## src/rtl/ram_seq_writer_pkg.sv

```systemverilog
// Shared types and sizes for the sequential RAM writer: state encoding,
// RAM write-port widths and the write-side bus payload.
package ram_seq_writer_pkg;

    localparam int unsigned ADDR_W        = 5;
    localparam int unsigned DATA_W        = 4;
    localparam int unsigned DEPTH_DEFAULT = 32;

    typedef enum logic [1:0] {
        ST_IDLE  = 2'd0,
        ST_WRITE = 2'd1,
        ST_FILL  = 2'd2,
        ST_DONE  = 2'd3
    } state_t;

    // One RAM write-port beat: enable, address and data travel together.
    typedef struct packed {
        logic              wren;
        logic [ADDR_W-1:0] addr;
        logic [DATA_W-1:0] data;
    } ram_wr_t;

endpackage

```

## src/rtl/key_debounce.sv

```systemverilog
// Push-button conditioner: 2-flop synchronizer followed by a stability
// counter that only accepts a new level after DEBOUNCE_CYCLES steady cycles.
module key_debounce #(
    parameter int unsigned DEBOUNCE_CYCLES = 1000000
) (
    input  logic CLOCK_50,
    input  logic KEY0,
    input  logic key_raw,
    output logic key_db
);

    localparam int unsigned CNT_W = (DEBOUNCE_CYCLES > 1) ? $clog2(DEBOUNCE_CYCLES) : 1;
    localparam logic [CNT_W-1:0] CNT_LAST = CNT_W'(DEBOUNCE_CYCLES - 1);

    logic [1:0]       sync_q;
    logic [CNT_W-1:0] cnt_q;

    // Synchronizer resets to the released (high) level.
    always_ff @(posedge CLOCK_50 or negedge KEY0) begin
        if (!KEY0) begin
            sync_q <= 2'b11;
        end else begin
            sync_q <= {sync_q[0], key_raw};
        end
    end

    // Count consecutive cycles the synchronized level differs from the
    // accepted one; any return to the accepted level restarts the count.
    always_ff @(posedge CLOCK_50 or negedge KEY0) begin
        if (!KEY0) begin
            cnt_q  <= '0;
            key_db <= 1'b1;
        end else if (sync_q[1] == key_db) begin
            cnt_q <= '0;
        end else if (cnt_q == CNT_LAST) begin
            cnt_q  <= '0;
            key_db <= sync_q[1];
        end else begin
            cnt_q <= cnt_q + CNT_W'(1);
        end
    end

endmodule

```

## src/rtl/ram_seq_writer.sv

```systemverilog
// Drives the write side of an external 2-port RAM: single writes from a
// debounced push-button at an auto-incrementing pointer, or a whole-RAM fill.
module ram_seq_writer
    import ram_seq_writer_pkg::*;
#(
    parameter int unsigned DEBOUNCE_CYCLES = 1000000,
    parameter int unsigned DEPTH           = DEPTH_DEFAULT
) (
    input  logic              CLOCK_50,
    input  logic              KEY0,
    input  logic              wr_key_n,
    input  logic              fill,
    input  logic [DATA_W-1:0] data,
    input  logic [DATA_W-1:0] fill_value,
    output logic [ADDR_W-1:0] wraddress,
    output logic [DATA_W-1:0] wrdata,
    output logic              wren,
    output logic [ADDR_W-1:0] ptr,
    output logic              busy,
    output logic              done
);

    localparam logic [ADDR_W-1:0] LAST_ADDR = ADDR_W'(DEPTH - 1);

    logic key_db;
    logic key_db_q;
    logic wr_req_c;

    state_t            state_q, state_d;
    ram_wr_t           wr_q, wr_d;
    logic [ADDR_W-1:0] ptr_q, ptr_d;
    logic [ADDR_W-1:0] fill_cnt_q, fill_cnt_d;
    logic [DATA_W-1:0] fill_val_q, fill_val_d;
    logic              busy_q, busy_d;
    logic              done_q, done_d;

    key_debounce #(
        .DEBOUNCE_CYCLES(DEBOUNCE_CYCLES)
    ) u_key_debounce (
        .CLOCK_50(CLOCK_50),
        .KEY0    (KEY0),
        .key_raw (wr_key_n),
        .key_db  (key_db)
    );

    // Press = falling edge of the debounced level; a held key yields one request.
    always_ff @(posedge CLOCK_50 or negedge KEY0) begin
        if (!KEY0) begin
            key_db_q <= 1'b1;
        end else begin
            key_db_q <= key_db;
        end
    end

    assign wr_req_c = key_db_q & ~key_db;

    always_ff @(posedge CLOCK_50 or negedge KEY0) begin
        if (!KEY0) begin
            state_q    <= ST_IDLE;
            wr_q       <= '0;
            ptr_q      <= '0;
            fill_cnt_q <= '0;
            fill_val_q <= '0;
            busy_q     <= 1'b0;
            done_q     <= 1'b0;
        end else begin
            state_q    <= state_d;
            wr_q       <= wr_d;
            ptr_q      <= ptr_d;
            fill_cnt_q <= fill_cnt_d;
            fill_val_q <= fill_val_d;
            busy_q     <= busy_d;
            done_q     <= done_d;
        end
    end

    // Next state and next registered outputs; outputs reflect the state they
    // are registered into, so wren/busy/done line up with WRITE/FILL/DONE.
    always_comb begin
        state_d    = state_q;
        wr_d       = wr_q;
        wr_d.wren  = 1'b0;
        ptr_d      = ptr_q;
        fill_cnt_d = fill_cnt_q;
        fill_val_d = fill_val_q;
        busy_d     = 1'b0;
        done_d     = 1'b0;

        case (state_q)
            ST_IDLE: begin
                // Fill wins over a coincident press; the press is dropped.
                if (fill) begin
                    state_d    = ST_FILL;
                    fill_cnt_d = '0;
                    fill_val_d = fill_value;
                    wr_d.wren  = 1'b1;
                    wr_d.addr  = '0;
                    wr_d.data  = fill_value;
                    busy_d     = 1'b1;
                end else if (wr_req_c) begin
                    state_d   = ST_WRITE;
                    wr_d.wren = 1'b1;
                    wr_d.addr = ptr_q;
                    wr_d.data = data;
                    ptr_d     = ptr_q + ADDR_W'(1);
                end
            end
            ST_WRITE: begin
                state_d = ST_IDLE;
            end
            ST_FILL: begin
                if (fill_cnt_q == LAST_ADDR) begin
                    state_d = ST_DONE;
                    done_d  = 1'b1;
                    ptr_d   = '0;
                end else begin
                    fill_cnt_d = fill_cnt_q + ADDR_W'(1);
                    wr_d.wren  = 1'b1;
                    wr_d.addr  = fill_cnt_q + ADDR_W'(1);
                    wr_d.data  = fill_val_q;
                    busy_d     = 1'b1;
                end
            end
            ST_DONE: begin
                state_d = ST_IDLE;
            end
            default: begin
                state_d = ST_IDLE;
            end
        endcase
    end

    assign wraddress = wr_q.addr;
    assign wrdata    = wr_q.data;
    assign wren      = wr_q.wren;
    assign ptr       = ptr_q;
    assign busy      = busy_q;
    assign done      = done_q;

endmodule

```

## config.mk

```make
export PLATFORM = ihp-sg13g2
export DESIGN_NAME = ram_seq_writer
export DESIGN_NICKNAME = d
export VERILOG_FILES = /design/src/rtl/ram_seq_writer_pkg.sv /design/src/rtl/key_debounce.sv /design/src/rtl/ram_seq_writer.sv
export SDC_FILE = /design/constraint.sdc
export NUM_CORES = 1
export LEC_CHECK = 0
export ABC_CLOCK_PERIOD_IN_PS = 1450
export BUFFER_PORTS_ARGS = -buffer_cell sg13g2_buf_4
export CELL_PAD_IN_SITES_DETAIL_PLACEMENT = 0
export CELL_PAD_IN_SITES_GLOBAL_PLACEMENT = 1
export CORE_MARGIN = 18
export CORE_UTILIZATION = 47
export CTS_CLUSTER_DIAMETER = 120
export DETAILED_ROUTE_END_ITERATION = 10
export PLACE_DENSITY = 0.91
export RECOVER_POWER = 25
export SLEW_MARGIN = 20
export SYNTH_ARGS = -nofsm -noshare
export SYNTH_HDL_FRONTEND = slang
export SYNTH_SLANG_ARGS = --single-unit
```

## constraint.sdc

```tcl
create_clock -name CLOCK_50 -period 1.45 [get_ports CLOCK_50]
set_clock_uncertainty 0.05 [all_clocks]
set_input_delay 0.145 -clock CLOCK_50 [delete_from_list [all_inputs] [get_ports CLOCK_50]]
set_output_delay 0.145 -clock CLOCK_50 [all_outputs]
set_load 0.02 [all_outputs]
```

Word-level counts from Yosys, hierarchy flattened
Cells that the tools add are included.

storage, ports and cells
  output and inout port bits = 17
  logic and storage cells = 62
  bits of input ports = 12
  bits in registers = 52

operators by class
  bitwise logic cells = 3
  add/sub/neg operators = 3
  mux-type cells = 22
  reduce and logical (&&, ||, !) cells = 9
  equality and inequality tests = 12

operators with widths
  kind                                           count
  two-way mux 20 bit                             2
  two-way mux 10 bit                             3
  two-way mux 5 bit                              5
  adder 20 x 1 -> 20 bit, second input constant  1
  == test 20 bit, second input constant          1
  one-hot mux 10 bit (2 select lines)            1
  one-hot mux 5 bit (2 select lines)             2
  adder 5 x 1 -> 5 bit, second input constant    2
  inequality test 2 bit, second input constant   5
  two-way mux 2 bit                              3
  one-hot mux 2 bit (3 select lines)             1
  AND reduction 2 bit                            3
  AND reduction 3 bit                            2
  == test 5 bit, second input constant           1
  == test 2 bit, second input constant           2
  two-way mux 1 bit                              4
  AND reduction 4 bit                            1
  inequality test 3 bit, second input constant   1
  == test 2 x 1 -> 1 bit, second input constant  1
  logical NOT 2 bit                              1
  inverter 1 bit                                 2
  one-hot mux 1 bit (2 select lines)             1
  nonzero test 2 bit                             1
  OR reduction 2 bit                             1
  2 further kinds                                2

Logic depth before layout (Yosys ltp)
Gate-level depths: netlist of run 1.

  word-level depth = 5
  depth in mapped cells = 6
  depth with buffers taken out = 4

Cells and area by module
A second synthesis of run 1 with hierarchy kept.

second synthesis, totals
  cells, all modules = 247
  area total of the unflattened synthesis = 4534.0 sq um

by module, submodules not included
  module          sequential area each (sq um)  cells an instance  area an instance (sq um)  times used
  ram_seq_writer  1420.7                        128                2420.2                    1
  key_debounce    1126.7                        119                2113.8                    1

Worst setup path after synthesis of run 1
OpenSTA, ideal clock, no wires.

  kind = register to register
  from = reg u_key_debounce.cnt_q[6]
  to = reg u_key_debounce.cnt_q[19]
  setup time = 0.125 ns
  arrival = 0.974 ns
  cell stages (with the launch flop) = 6
  path slack = 0.301 ns
  buffers on the path = 1
  data required time = 1.275 ns
  period minus slack after synthesis = 1.149 ns
  cell sequence = dfrbpq_1 -> nand4_1 -> or4_1 -> buf_4 -> or3_1 -> a21oi_1

on the way
  word-level cells in the longest chain between the ends = 3
  elaborated cells on any way between the ends = 4
  classes of those cells = add/sub (1); eq/ne (1); mux (2)

RTL lines
  what                                                      RTL line                                text
  start, declared                                           key_debounce.sv:16                      logic [CNT_W-1:0] cnt_q;
  start signal, assigned                                    key_debounce.sv:39                      cnt_q <= cnt_q + CNT_W'(1);
  adder 20 x 1 -> 20 bit or == test 20 bit (tied branches)  key_debounce.sv:39, key_debounce.sv:35
  two-way mux 20 bit (*)                                    key_debounce.sv:35                      end else if (cnt_q == CNT_LAST) begin
  two-way mux 20 bit (*)                                    key_debounce.sv:33                      end else if (sync_q[1] == key_db) begin

Every way passes the cells marked *; elsewhere a longest branch is shown, timed or not.
A chain may end at the register's enable or synchronous reset.

Worst setup path in the final report of run 1
  from = reg u_key_debounce.cnt_q[0]
  to = reg u_key_debounce.cnt_q[18]

Same word-level chain as after synthesis.

==> reports/qor_table.md, run 1 <==
| Stage | Quantity | Value |
| --- | --- | --- |
| clocking | TritonCTS clock tree | built |
| logic synthesis | Cell type with the highest aggregate area in the netlist | sg13g2_dfrbpq_1 |
| critical path | Buf+Inv Stages, Crit Path | 0 |
| timing | Time the worst path needs with I/O delays and setup | 1.28 ns |
| detailed routing | DRC violation count after routing | 0 |
| logic synthesis | Number of warnings issued by yosys | 1 |
| die | Area inside the core boundary | 9070 um^2 |
| global routing | Combined global-route utilization of all metal layers | 5.60% |
| timing | Final period utilization | 88.1% |
| cells and area | Most common library cell in the layout ignoring fill and taps | sg13g2_dfrbpq_1 |
| die | Die boundary height | 133 um |
| timing | Hold violation total from the final report | 0 |
| global routing | Global-route wire length before repair | 11300 um |
| critical path | Category of the worst setup path launch point | flip-flop |
| clocking | Clk buf depth | 2 |
| detailed routing | Average wire length per cell after detail routing | 23.6 um |
| power | Max rail drop VDD | 6.68 mV |
| clocking | # H-tree levels | 3 |
| cells and area | Share of the core filled with cells in the final layout | 55.2% |
| place | Dpl cell area | 4850 um^2 |
| cells and area | Final Instance Area | 5010 um^2 |
| cells and area | Number of filler instances in the final layout | 484 |
| critical path | Slowest stage cell, crit path | sg13g2_or4_1 |
| critical path | Data required time at the worst endpoint | 1.50 ns |
| timing | Max frequency | 783 MHz |
| clocking | Number of cells upsized or downsized after cts | 0 |
| critical path | Category of the worst setup path capture point | flip-flop |
| logic synthesis | Cells after synthesis | 237 |
| cells and area | Layout cell share with drive strength beyond 1 | 13.5% |
| power | Pwr per Cell Area | 761 nW/um^2 |
| timing | Final Slew Violations | 0 |
| clocking | Clock tree root driver cell | sg13g2_buf_4 |
| die | Starting utilization of the core area | 48.3% |
| logic synthesis | Avg Cell Area, Syn | 18.5 um^2 |
| clocking | Clock Latency Late Sink | 0.23 ns |
| status | Outcome | completed |
| die | Die area | 17600 um^2 |
| timing | Total of endpoints with negative setup slack in the final report | 0 |
| logic synthesis | Share of the synthesized area in the top cell type | 58.1% |
| global routing | Initial antenna violation count | 0 |
| place | Count of buffers from port buffering | 28 |
| logic synthesis | Net count after synthesis | 249 |
| place | Gp weighted congestion | 0.464 |
| power | Reported leakage power | 282 nW |
| timing | Slew at the pin closest to its max-slew limit | 0.272 ns |
| timing | Relative max-transition margin | 89.2% |
| global routing | Vias in the first global route | 1931 |
| logic synthesis | Register area share after synthesis | 58.1% |
| critical path | Critical Path Max Stage Delay | 0.34 ns |
| critical path | Cell Chain, Critical Path | nand4_1 > or4_1 > or3_1 > a21oi_1 |
| detailed routing | Detailed-route via count | 1784 |
| detailed routing | Detailed-routing iteration count for the pre-antenna-repair pass | 4 |
| clocking | Worst-path clk slew | 0.05 ns |
| run | Number of max-cap violations | 0 |
| die | Number of cell rows | 25 |
| clocking | Count of clock tree sinks | 52 |
| die | Die Wd | 133 um |
| cells and area | Number of antenna repair diodes | 0 |
| min path | Worst hold-check path type | in2reg |
| logic synthesis | Number of distinct library cell variants in the gate-level netlist after synthesis | 30 |
| detailed routing | Routed via count divided by cell count | 6.19 |
| global routing | Remaining global-route overflow | 0 |
| critical path | Crit path kind | reg2reg |
| clocking | TritonCTS buffer count | 9 |
| die | Top-level I/O count | 29 |
| critical path | Worst-path maximum fanout | 6 |
| logic synthesis | Ys flop type | sg13g2_dfrbpq_1 |
| detailed routing | Detailed-route wire length | 6780 um |
| global routing | Pin count of the biggest net entering global routing | 9 |
| timing | RSZ-0062 raised after global routing | no |
| critical path | Gate family responsible for the most delay along the worst path | simple AND/OR/NAND/NOR gates |
| cells and area | Commonest cells after routing, fill and taps aside | sg13g2_dfrbpq_1, sg13g2_buf_4, sg13g2_nor2_1, sg13g2_inv_1, sg13g2_nand2_1 |
| die | Number of well taps | 0 |
| logic synthesis | Synthesized area | 4380 um^2 |
| critical path | Critical path arrival | 1.33 ns |
| detailed routing | Number of DRC violations after detailed-routing iteration 0 | 93 |
| clocking | Cts-stage hold buffer count | 1 |
| timing | Setup TNS | 0 ns |
| place | Detailed-placement wirelength estimate | 5260 um |
| clocking | # Post-CTS Setup Buffers | 0 |
| cells and area | NumNets Final | 298 |
| logic synthesis | Top post-synthesis cells by area | sg13g2_dfrbpq_1, sg13g2_nor2_1, sg13g2_xnor2_1 |
| detailed routing | Post-DRT Antenna Nets | 0 |
| timing | Number of max-fanout violations in the final report | 0 |
| logic synthesis | Total of flip-flops plus latches after synthesis | 52 |
| cells and area | Area Overhead vs Synth | 14.3% |
==> metrics by stage <==
stage / hold slack (ns) / worst slack [ns] / power, W / cells
floorplan: 0.134 / 0.301 / 0.00297 / 237
global placement: 0.134 / 0.231 / 0.00328 / 274
detailed placement: 0.136 / 0.196 / 0.00331 / 274
CTS: 0.0564 / 0.169 / 0.00385 / 288
global route: 0.0485 / 0.0171 / 0.00399 / 288
finish: 0.0657 / 0.172 / 0.00381 / 288
==> state kept, by name (all words and copies together), names as in the netlist <==
register and cells:
wrdata 4, fill_val_q 4, done 1, ptr 5, key_db_q 1, wraddress 5
u_key_debounce.key_db 1, fill_cnt_q 5, state_q 2, u_key_debounce.cnt_q 20, wren 1, busy 1
u_key_debounce.sync_q 2
==> per-layer routing <==
metal | GRT usage, % | wire length, um | up-vias | share of wire (%)
Metal5 | 0 | 0 | - | 0
Metal4 | 0.0271 | 89 | 0 | 1.3
Metal3 | 9.18 | 3190 | 25 | 47
Metal2 | 13.8 | 3510 | 802 | 52
Metal1 | - | - | 957 | -
==> final cells by class <==
cell class                 instances  area, um^2  area share, %
timing repair buffer              45         535           10.7
clock buffer                       9         131           2.61
sequential                        52        2550           50.8
inverter                          15        81.6           1.63
clock inverter                     4        21.8          0.434
multi-input combinational        163        1690           33.8
==> worst paths after layout <==
| path | start | endpoint | slack [ns] | cells after the start |
|---|---|---|---|---|
| worst max-delay path | u_key_debounce.cnt_q[0]$_DFF_PN0_ | u_key_debounce.cnt_q[18]$_DFF_PN0_ | 0.17 | 4 |
| worst min-delay path | fill_value[0] | fill_val_q[0]$_DFFE_PN0P_ | 0.07 | 2 |
| worst max register to register | u_key_debounce.cnt_q[0]$_DFF_PN0_ | u_key_debounce.cnt_q[18]$_DFF_PN0_ | 0.17 | 4 |
| worst min register to register | u_key_debounce.sync_q[0]$_DFF_PN1_ | u_key_debounce.sync_q[1]$_DFF_PN1_ | 0.16 | 0 |
| max in group asynchronous | KEY0 | fill_val_q[1]$_DFFE_PN0P_ | 0.65 | 3 |
| min in group asynchronous | KEY0 | state_q[1]$_DFFE_PN0P_ | 0.15 | 1 |
==> cells by family (layout without fill, tap and decap cells) <==
family	after synthesis	count (layout)	synth area share, %
flip-flops	52	52	58.1
XOR/XNOR	19	19	6.29
AND/OR/NAND/NOR	107	107	22.8
buffers and inverters	22	73	3.23
multiplexers	6	6	2.48
AO/OA/AOI/OAI	31	31	7.07
==> Yosys cell counts, types with 3 or more instances <==
library cell / count
sg13g2_nand2b_1: 13
sg13g2_and2_1: 4
sg13g2_nand2_1: 19
sg13g2_a22oi_1: 5
sg13g2_a21oi_1: 9
sg13g2_nor2_1: 24
sg13g2_xnor2_1: 12
sg13g2_nand4_1: 9
sg13g2_nor2b_1: 3
sg13g2_or3_1: 3
sg13g2_o21ai_1: 12
sg13g2_mux2_1: 6
sg13g2_nand3b_1: 3
sg13g2_a21o_1: 4
sg13g2_nor4_1: 4
sg13g2_nand3_1: 11
sg13g2_dfrbpq_1: 52
sg13g2_xor2_1: 7
sg13g2_and4_1: 5
sg13g2_buf_1: 5
sg13g2_inv_1: 15
==> worst register-to-register path, stage delays in order (launching register included) <==
cell and delay [ns]:
sg13g2_dfrbpq_1 0.25, sg13g2_nand4_1 0.29, sg13g2_or4_1 0.34, sg13g2_or3_1 0.15, sg13g2_a21oi_1 0.07
==> report_power, final <==
part | switching (W) | internal (W) | total [W]
clock network | 0.000297 | 0.000237 | 0.000535
registers | 0.000127 | 0.00235 | 0.00247
logic | 0.000396 | 0.000412 | 0.000807
total | 0.000820 | 0.00299 | 0.00381
Power figures use the tool's default switching activity.
==> inputs of run 2 (changes only) <==
--- a/config.mk
+++ b/config.mk
@@ -5,15 +5,16 @@
 export SDC_FILE = /design/constraint.sdc
 export NUM_CORES = 1
 export LEC_CHECK = 0
+export ABC_AREA = 1
 export ABC_CLOCK_PERIOD_IN_PS = 1450
 export BUFFER_PORTS_ARGS = -buffer_cell sg13g2_buf_4
 export CELL_PAD_IN_SITES_DETAIL_PLACEMENT = 0
 export CELL_PAD_IN_SITES_GLOBAL_PLACEMENT = 1
 export CORE_MARGIN = 18
-export CORE_UTILIZATION = 47
+export CORE_UTILIZATION = 45
 export CTS_CLUSTER_DIAMETER = 120
 export DETAILED_ROUTE_END_ITERATION = 10
-export PLACE_DENSITY = 0.91
+export PLACE_DENSITY = 0.9
 export RECOVER_POWER = 25
 export SLEW_MARGIN = 20
 export SYNTH_ARGS = -nofsm -noshare
==> run 2 against run 1 <==
Non-clock buffer count rose by 9. Synthesized cell count grew 5.5%. Sequential power about the same. Fmax decreased by 11%. Total power grew 3.1%. Cell count grew 9.4%. Count of clock-buffer cells in the layout did not move. Critical endpoint is now u_key_debounce.cnt_q[17]$_DFF_PN0_. Area after synthesis is 5.8% lower. Global-route usage is 0.37 points lower. Largest power group unchanged. Via count fell by 2.9%. Highest routed layer unchanged.
==> reports/qor_table.md, run 2 <==
| Stage | Quantity | Value |
| --- | --- | --- |
| run | Number of max-cap violations | 0 |
| critical path | Data required time at the worst endpoint | 1.51 ns |
| die | Die boundary height | 132 um |
| die | Die area | 17400 um^2 |
| timing | Final Slew Violations | 0 |
| critical path | Cell depth of the worst flop-to-flop path | 10 |
| cells and area | Number of flip-flops under the largest register name | 20 |
| critical path | Crit path kind | reg2reg |
| global routing | Pin count of the biggest net entering global routing | 9 |
| detailed routing | Detailed-routing iteration count for the pre-antenna-repair pass | 4 |
| power | Pwr Total | 0.00393 W |
| global routing | Vias in the first global route | 1785 |
| timing | Worst-case setup margin in the final layout | 0.0211 ns |
| logic synthesis | Most common cell in the synthesized netlist | sg13g2_dfrbpq_1 |
| timing | Time the worst path needs with I/O delays and setup | 1.43 ns |
| critical path | Register-to-register setup slack | 0.02 ns |
| logic synthesis | Synthesized area | 4130 um^2 |
| clocking | Clock Latency Late Sink | 0.23 ns |
| cells and area | Most common library cell in the layout ignoring fill and taps | sg13g2_dfrbpq_1 |
| timing | Max frequency | 700 MHz |
| min path | Worst hold-check path type | in2reg |
| logic synthesis | Total of flip-flops plus latches after synthesis | 52 |
| critical path | Critical path capture point | u_key_debounce.cnt_q[17]$_DFF_PN0_ |
| detailed routing | Routed length on Metal2 | 3550 um |
| logic synthesis | Top post-synthesis cells by area | sg13g2_dfrbpq_1, sg13g2_nand2_1, sg13g2_nor2_1 |
| detailed routing | Uppermost layer routed | Metal4 |
| detailed routing | WL Metal4 | 57 um |
| detailed routing | Post-DRT Antenna Nets | 0 |
| cells and area | Number of antenna repair diodes | 0 |
| timing | Hold violation total from the final report | 0 |
| cells and area | Top register by number of flip-flops | u_key_debounce.cnt_q |
| logic synthesis | Number of warnings issued by yosys | 1 |
| critical path | Worst reg2reg path endpoint | u_key_debounce.cnt_q[17]$_DFF_PN0_ |
| power | Max rail drop VDD | 5.31 mV |
| die | Die Wd | 132 um |
| logic synthesis | Avg Cell Area, Syn | 16.5 um^2 |
| detailed routing | DRC violation count after routing | 0 |
| timing | RSZ-0062 raised after global routing | yes |
| detailed routing | Routed via count divided by cell count | 5.50 |
| die | Number of well taps | 0 |
| place | Count of buffers from port buffering | 28 |
| die | Area inside the core boundary | 9030 um^2 |
| logic synthesis | Register area share after synthesis | 61.7% |
| place | Gp weighted congestion | 0.459 |
| die | Top-level I/O count | 29 |
| detailed routing | Average wire length per cell after detail routing | 20.0 um |
| critical path | Category of the worst setup path capture point | flip-flop |
| detailed routing | Number of DRC violations after detailed-routing iteration 0 | 83 |
| critical path | Startpoint of the worst register-to-register path | u_key_debounce.cnt_q[0]$_DFF_PN0_ |
| power | Reported leakage power | 279 nW |
| logic synthesis | Ys flop type | sg13g2_dfrbpq_1 |
| timing | Relative max-transition margin | 91.0% |
| cells and area | Area Overhead vs Synth | 18.9% |
| detailed routing | Detailed-route wire length | 6290 um |
| critical path | Category of the worst setup path launch point | flip-flop |
| power | Pwr per Cell Area | 801 nW/um^2 |
| clocking | TritonCTS buffer count | 9 |
| clocking | Clk buf depth | 2 |
| die | Starting utilization of the core area | 45.8% |
| critical path | Critical path arrival | 1.49 ns |
| clocking | Clock tree root driver cell | sg13g2_buf_4 |
| logic synthesis | Net count after synthesis | 262 |
| die | Number of cell rows | 25 |
| logic synthesis | Cells after synthesis | 250 |
| global routing | Initial antenna violation count | 0 |
| global routing | Global-route wire length before repair | 10300 um |
| global routing | Combined global-route utilization of all metal layers | 5.23% |
| cells and area | Layout cell share with drive strength beyond 1 | 19.4% |
| place | Detailed-placement wirelength estimate | 4910 um |
| timing | Slew at the pin closest to its max-slew limit | 0.227 ns |
| logic synthesis | Cell type with the highest aggregate area in the netlist | sg13g2_dfrbpq_1 |
| cells and area | Commonest cells after routing, fill and taps aside | sg13g2_dfrbpq_1, sg13g2_inv_1, sg13g2_nand2_1, sg13g2_buf_4, sg13g2_nor2_1 |
| status | Outcome | completed |
| clocking | Worst-path clk slew | 0.05 ns |
| place | Post-Place Setup Slack | -0.00612 ns |
| clocking | # H-tree levels | 3 |
| cells and area | NumNets Final | 325 |
| timing | Setup TNS | 0 ns |
| logic synthesis | Number of distinct library cell variants in the gate-level netlist after synthesis | 22 |
| clocking | TritonCTS clock tree | built |
| logic synthesis | Cell types with the highest counts after synthesis | sg13g2_dfrbpq_1, sg13g2_inv_1, sg13g2_nand2_1, sg13g2_nor2_1, sg13g2_nor3_1 |
| timing | Total of endpoints with negative setup slack in the final report | 0 |
| logic synthesis | Share of the synthesized area in the top cell type | 61.7% |
| detailed routing | Metal3 wire length | 2680 um |
| critical path | Source of the critical timing path | u_key_debounce.cnt_q[0]$_DFF_PN0_ |
| timing | Number of max-fanout violations in the final report | 0 |
| critical path | Worst-path maximum fanout | 4 |
| detailed routing | Detailed-route via count | 1732 |
| global routing | Remaining global-route overflow | 0 |
| clocking | Count of clock tree sinks | 52 |
| timing | Final period utilization | 98.5% |
-- run 2: cells by family (layout without fill, tap and decap cells) --
logic type,count (synthesis),count (layout),share of synthesized area (%)
AND/OR/NAND/NOR,133,133,27.4
buffers and inverters,45,110,6.06
XOR/XNOR,1,1,0.351
flip-flops,52,52,61.7
multiplexers,1,1,0.439
AO/OA/AOI/OAI,18,18,4.08
-- run 2: worst max-delay path, cell delays in order, from the launching register on --
cell and delay, ns:
sg13g2_dfrbpq_2 0.19, sg13g2_nand3_1 0.12, sg13g2_nor3_2 0.10, sg13g2_nand4_1 0.16
sg13g2_nor3_2 0.11, sg13g2_nand4_1 0.15, sg13g2_nor3_2 0.15, sg13g2_nand2_2 0.09
sg13g2_nor2b_2 0.08, sg13g2_nor2_2 0.04, sg13g2_nor2_2 0.05
-- run 2: layer usage --
metal | up-vias | GRT usage, %
Metal5 | - | 0
Metal4 | 0 | 0
Metal3 | 11 | 7.78
Metal2 | 753 | 14.0
Metal1 | 968 | -
-- run 2: worst min path at each step --
stage / start / depth (start not counted) / to
6_report: fill_value[1] / 3 / fill_val_q[1]$_DFFE_PN0P_
3_3_place_gp: u_key_debounce.sync_q[0]$_DFF_PN1_ / 0 / u_key_debounce.sync_q[1]$_DFF_PN1_
5_1_grt: fill_value[0] / 3 / fill_val_q[0]$_DFFE_PN0P_
3_5_place_dp: u_key_debounce.sync_q[0]$_DFF_PN1_ / 0 / u_key_debounce.sync_q[1]$_DFF_PN1_
2_1_floorplan: u_key_debounce.sync_q[0]$_DFF_PN1_ / 0 / u_key_debounce.sync_q[1]$_DFF_PN1_
4_1_cts: fill_value[1] / 3 / fill_val_q[1]$_DFFE_PN0P_
-- run 2: power breakdown --
| group | switching, W | internal (W) |
|---|---|---|
| clock | 0.000290 | 0.000237 |
| combinational | 0.000505 | 0.000401 |
| sequential | 0.000118 | 0.00238 |
-- run 2: cell type report --
| class | instances | area [um^2] |
|---|---|---|
| Clock buffer | 9 | 131 |
| Clock inverter | 4 | 21.8 |
| Fill cell | 522 | 4110 |
| Inverter | 43 | 240 |
| Multi-Input combinational cell | 153 | 1360 |
| Sequential cell | 52 | 2550 |
| Timing Repair Buffer | 54 | 610 |
-- run 2: per-stage QoR --
step                      hold slack [ns]  std cells  util (%)  instance area, um^2
after floorplan                     0.134        250         -                 4130
after global placement              0.135        297      51.9                 4680
after detailed placement            0.137        297      51.9                 4680
after CTS                          0.0330        315      54.1                 4880
after global routing               0.0186        315      54.4                 4910
final                              0.0446        315      54.4                 4910
-- run 2: timing repair --
item	in CTS	in global routing
hold buffers	1	0
pin swaps	0	2
endpoints found under the hold margin	1	0
setup endpoints to repair	3	19
gates resized for setup	0	11
cloned	0	0
setup buffers	4	1
==> inputs of run 3 (changes only) <==
--- a/config.mk
+++ b/config.mk
@@ -14,7 +14,7 @@
 export CORE_UTILIZATION = 45
 export CTS_CLUSTER_DIAMETER = 120
 export DETAILED_ROUTE_END_ITERATION = 10
-export PLACE_DENSITY = 0.9
+export PLACE_DENSITY_LB_ADDON = 0.1
 export RECOVER_POWER = 25
 export SLEW_MARGIN = 20
 export SYNTH_ARGS = -nofsm -noshare
==> run 3 against run 2 <==
Sequential share of layout area down 0.92 points. Die area unchanged. Global-route usage up 0.26 points. Largest cell class unchanged. Critical path depth down 1. Largest power group unchanged. Via count down 0.23%.
==> reports/qor_table.md, run 3 (same netlist as run 2, synthesis figures left out) <==
| Stage | Quantity | Value |
| --- | --- | --- |
| status | Outcome | completed |
| detailed routing | Detailed-routing iteration count for the pre-antenna-repair pass | 4 |
| clocking | TritonCTS clock tree | built |
| timing | Worst-case setup margin in the final layout | 0.0205 ns |
| detailed routing | Detailed-route via count | 1728 |
| die | Die area | 17400 um^2 |
| clocking | # H-tree levels | 3 |
| detailed routing | Detailed-route wire length | 6440 um |
| timing | Total of endpoints with negative setup slack in the final report | 0 |
| die | Top-level I/O count | 29 |
| global routing | Global-route wire length before repair | 10800 um |
| place | Detailed-placement wirelength estimate | 4880 um |
| cells and area | Layout cell share with drive strength beyond 1 | 17.1% |
| cells and area | Commonest cells after routing, fill and taps aside | sg13g2_dfrbpq_1, sg13g2_inv_1, sg13g2_nand2_1, sg13g2_buf_1, sg13g2_buf_4 |
| die | Area inside the core boundary | 9030 um^2 |
| place | Post-Place Setup Slack | -0.00794 ns |
| timing | Number of max-fanout violations in the final report | 0 |
| clocking | TritonCTS buffer count | 9 |
| place | Dpl cell area | 4720 um^2 |
| cells and area | NumNets Final | 337 |
| cells and area | Number of antenna repair diodes | 0 |
| critical path | Cell depth of the worst flop-to-flop path | 9 |
| cells and area | Number of filler instances in the final layout | 521 |
| min path | Min-Delay Path Depth | 3 |
| timing | Max frequency | 700 MHz |
| die | Die boundary height | 132 um |
| critical path | Data required time at the worst endpoint | 1.51 ns |
| die | Starting utilization of the core area | 45.8% |
| cells and area | Most common library cell in the layout ignoring fill and taps | sg13g2_dfrbpq_1 |
| global routing | Initial antenna violation count | 0 |
| cells and area | Final Instance Area | 5010 um^2 |
| die | Die Wd | 132 um |
| clocking | Clock tree root driver cell | sg13g2_buf_4 |
| timing | Time the worst path needs with I/O delays and setup | 1.43 ns |
| global routing | Remaining global-route overflow | 0 |
| timing | Final Slew Violations | 0 |
| cells and area | Area Overhead vs Synth | 21.2% |
| timing | Slew at the pin closest to its max-slew limit | 0.264 ns |
| clocking | Clk buf depth | 2 |
| power | Pwr Total | 0.00396 W |
| critical path | Crit path kind | reg2reg |
| global routing | Combined global-route utilization of all metal layers | 5.50% |
| power | Pwr per Cell Area | 790 nW/um^2 |
| clocking | Worst-path clk slew | 0.05 ns |
| critical path | Critical path arrival | 1.49 ns |
| timing | Final period utilization | 98.6% |
| global routing | Vias in the first global route | 1810 |
| timing | Hold violation total from the final report | 0 |
| detailed routing | Post-DRT Antenna Nets | 0 |
| clocking | Clock Latency Late Sink | 0.23 ns |
| timing | RSZ-0062 raised after global routing | yes |
| global routing | Pin count of the biggest net entering global routing | 9 |
| detailed routing | DRC violation count after routing | 0 |
| power | Reported leakage power | 273 nW |
| cells and area | Number of flip-flops under the largest register name | 20 |
| detailed routing | Average wire length per cell after detail routing | 19.7 um |
| place | Count of buffers from port buffering | 28 |
| die | Number of cell rows | 25 |
| critical path | Worst-path maximum fanout | 4 |
| power | Max rail drop VDD | 9.83 mV |
| clocking | Count of clock tree sinks | 52 |
| detailed routing | Number of DRC violations after detailed-routing iteration 0 | 90 |
| cells and area | Top register by number of flip-flops | u_key_debounce.cnt_q |
| die | Number of well taps | 0 |
| critical path | Category of the worst setup path launch point | flip-flop |
| run | Number of max-cap violations | 0 |
| detailed routing | Routed via count divided by cell count | 5.28 |
| min path | Worst hold-check path type | in2reg |
| timing | Relative max-transition margin | 89.5% |
| place | Gp weighted congestion | 0.452 |
| critical path | Category of the worst setup path capture point | flip-flop |
[run 3: critical path, stage by stage, from the launching register on]
cell and delay (ns):
sg13g2_dfrbpq_2 0.19, sg13g2_nand3_1 0.11, sg13g2_nor3_2 0.11, sg13g2_nand4_1 0.15
sg13g2_nor3_2 0.11, sg13g2_nand4_1 0.15, sg13g2_nor3_2 0.16, sg13g2_buf_1 0.11
sg13g2_nand4_1 0.09, sg13g2_a21oi_1 0.08
[run 3: final cells by class]
| cell class | count | area (um^2) | share of cell area [%] |
|---|---|---|---|
| Clock buffer | 9 | 131 | 2.61 |
| Sequential cell | 52 | 2550 | 51.0 |
| Inverter | 43 | 236 | 4.71 |
| Clock inverter | 4 | 21.8 | 0.435 |
| Timing Repair Buffer | 66 | 700 | 14.0 |
| Multi-Input combinational cell | 153 | 1370 | 27.3 |
[run 3: report_power, final]
part	internal, W	switching (W)
Clock	0.000237	0.000302
Sequential	0.00238	0.000111
Combinational	0.000417	0.000504
[run 3: what timing repair did]
item	CTS	global route
setup buffers	12	3
hold endpoints to repair	1	0
gates resized for setup	0	6
setup endpoints to repair	3	19
pin swaps	0	5
hold buffers	1	0
[run 3: per-layer routing]
| layer | share of wire (%) | track usage, % | wire (um) |
|---|---|---|---|
| Metal4 | 1.2 | 0 | 77 |
| Metal5 | 0 | 0 | 0 |
| Metal3 | 41 | 8.33 | 2670 |
| Metal2 | 57 | 14.4 | 3690 |
[run 3: stage by stage]
step | utilization [%] | hold slack [ns] | instances | TNS (ns)
global route | 55.5 | 0.0456 | 327 | -0.363
global placement | 52.3 | 0.136 | 300 | 0
floorplan | - | 0.134 | 250 | -0.152
detailed placement | 52.3 | 0.138 | 300 | -0.00958
CTS | 55.2 | 0.0407 | 326 | -0.00197
finish | 55.5 | 0.0482 | 327 | 0
[run 3: path summary, 6_finish.rpt]
kind,slack (ns),startpoint,end
worst max-delay path,0.02,u_key_debounce.cnt_q[0]$_DFF_PN0_,u_key_debounce.cnt_q[19]$_DFF_PN0_
worst min-delay path,0.05,fill_value[0],fill_val_q[0]$_DFFE_PN0P_
worst max register to register,0.02,u_key_debounce.cnt_q[0]$_DFF_PN0_,u_key_debounce.cnt_q[19]$_DFF_PN0_
worst min register to register,0.15,u_key_debounce.sync_q[0]$_DFF_PN1_,u_key_debounce.sync_q[1]$_DFF_PN1_
max in group asynchronous,0.70,KEY0,wraddress[2]$_DFFE_PN0P_
min in group asynchronous,0.14,KEY0,u_key_debounce.key_db$_DFFE_PN1P_
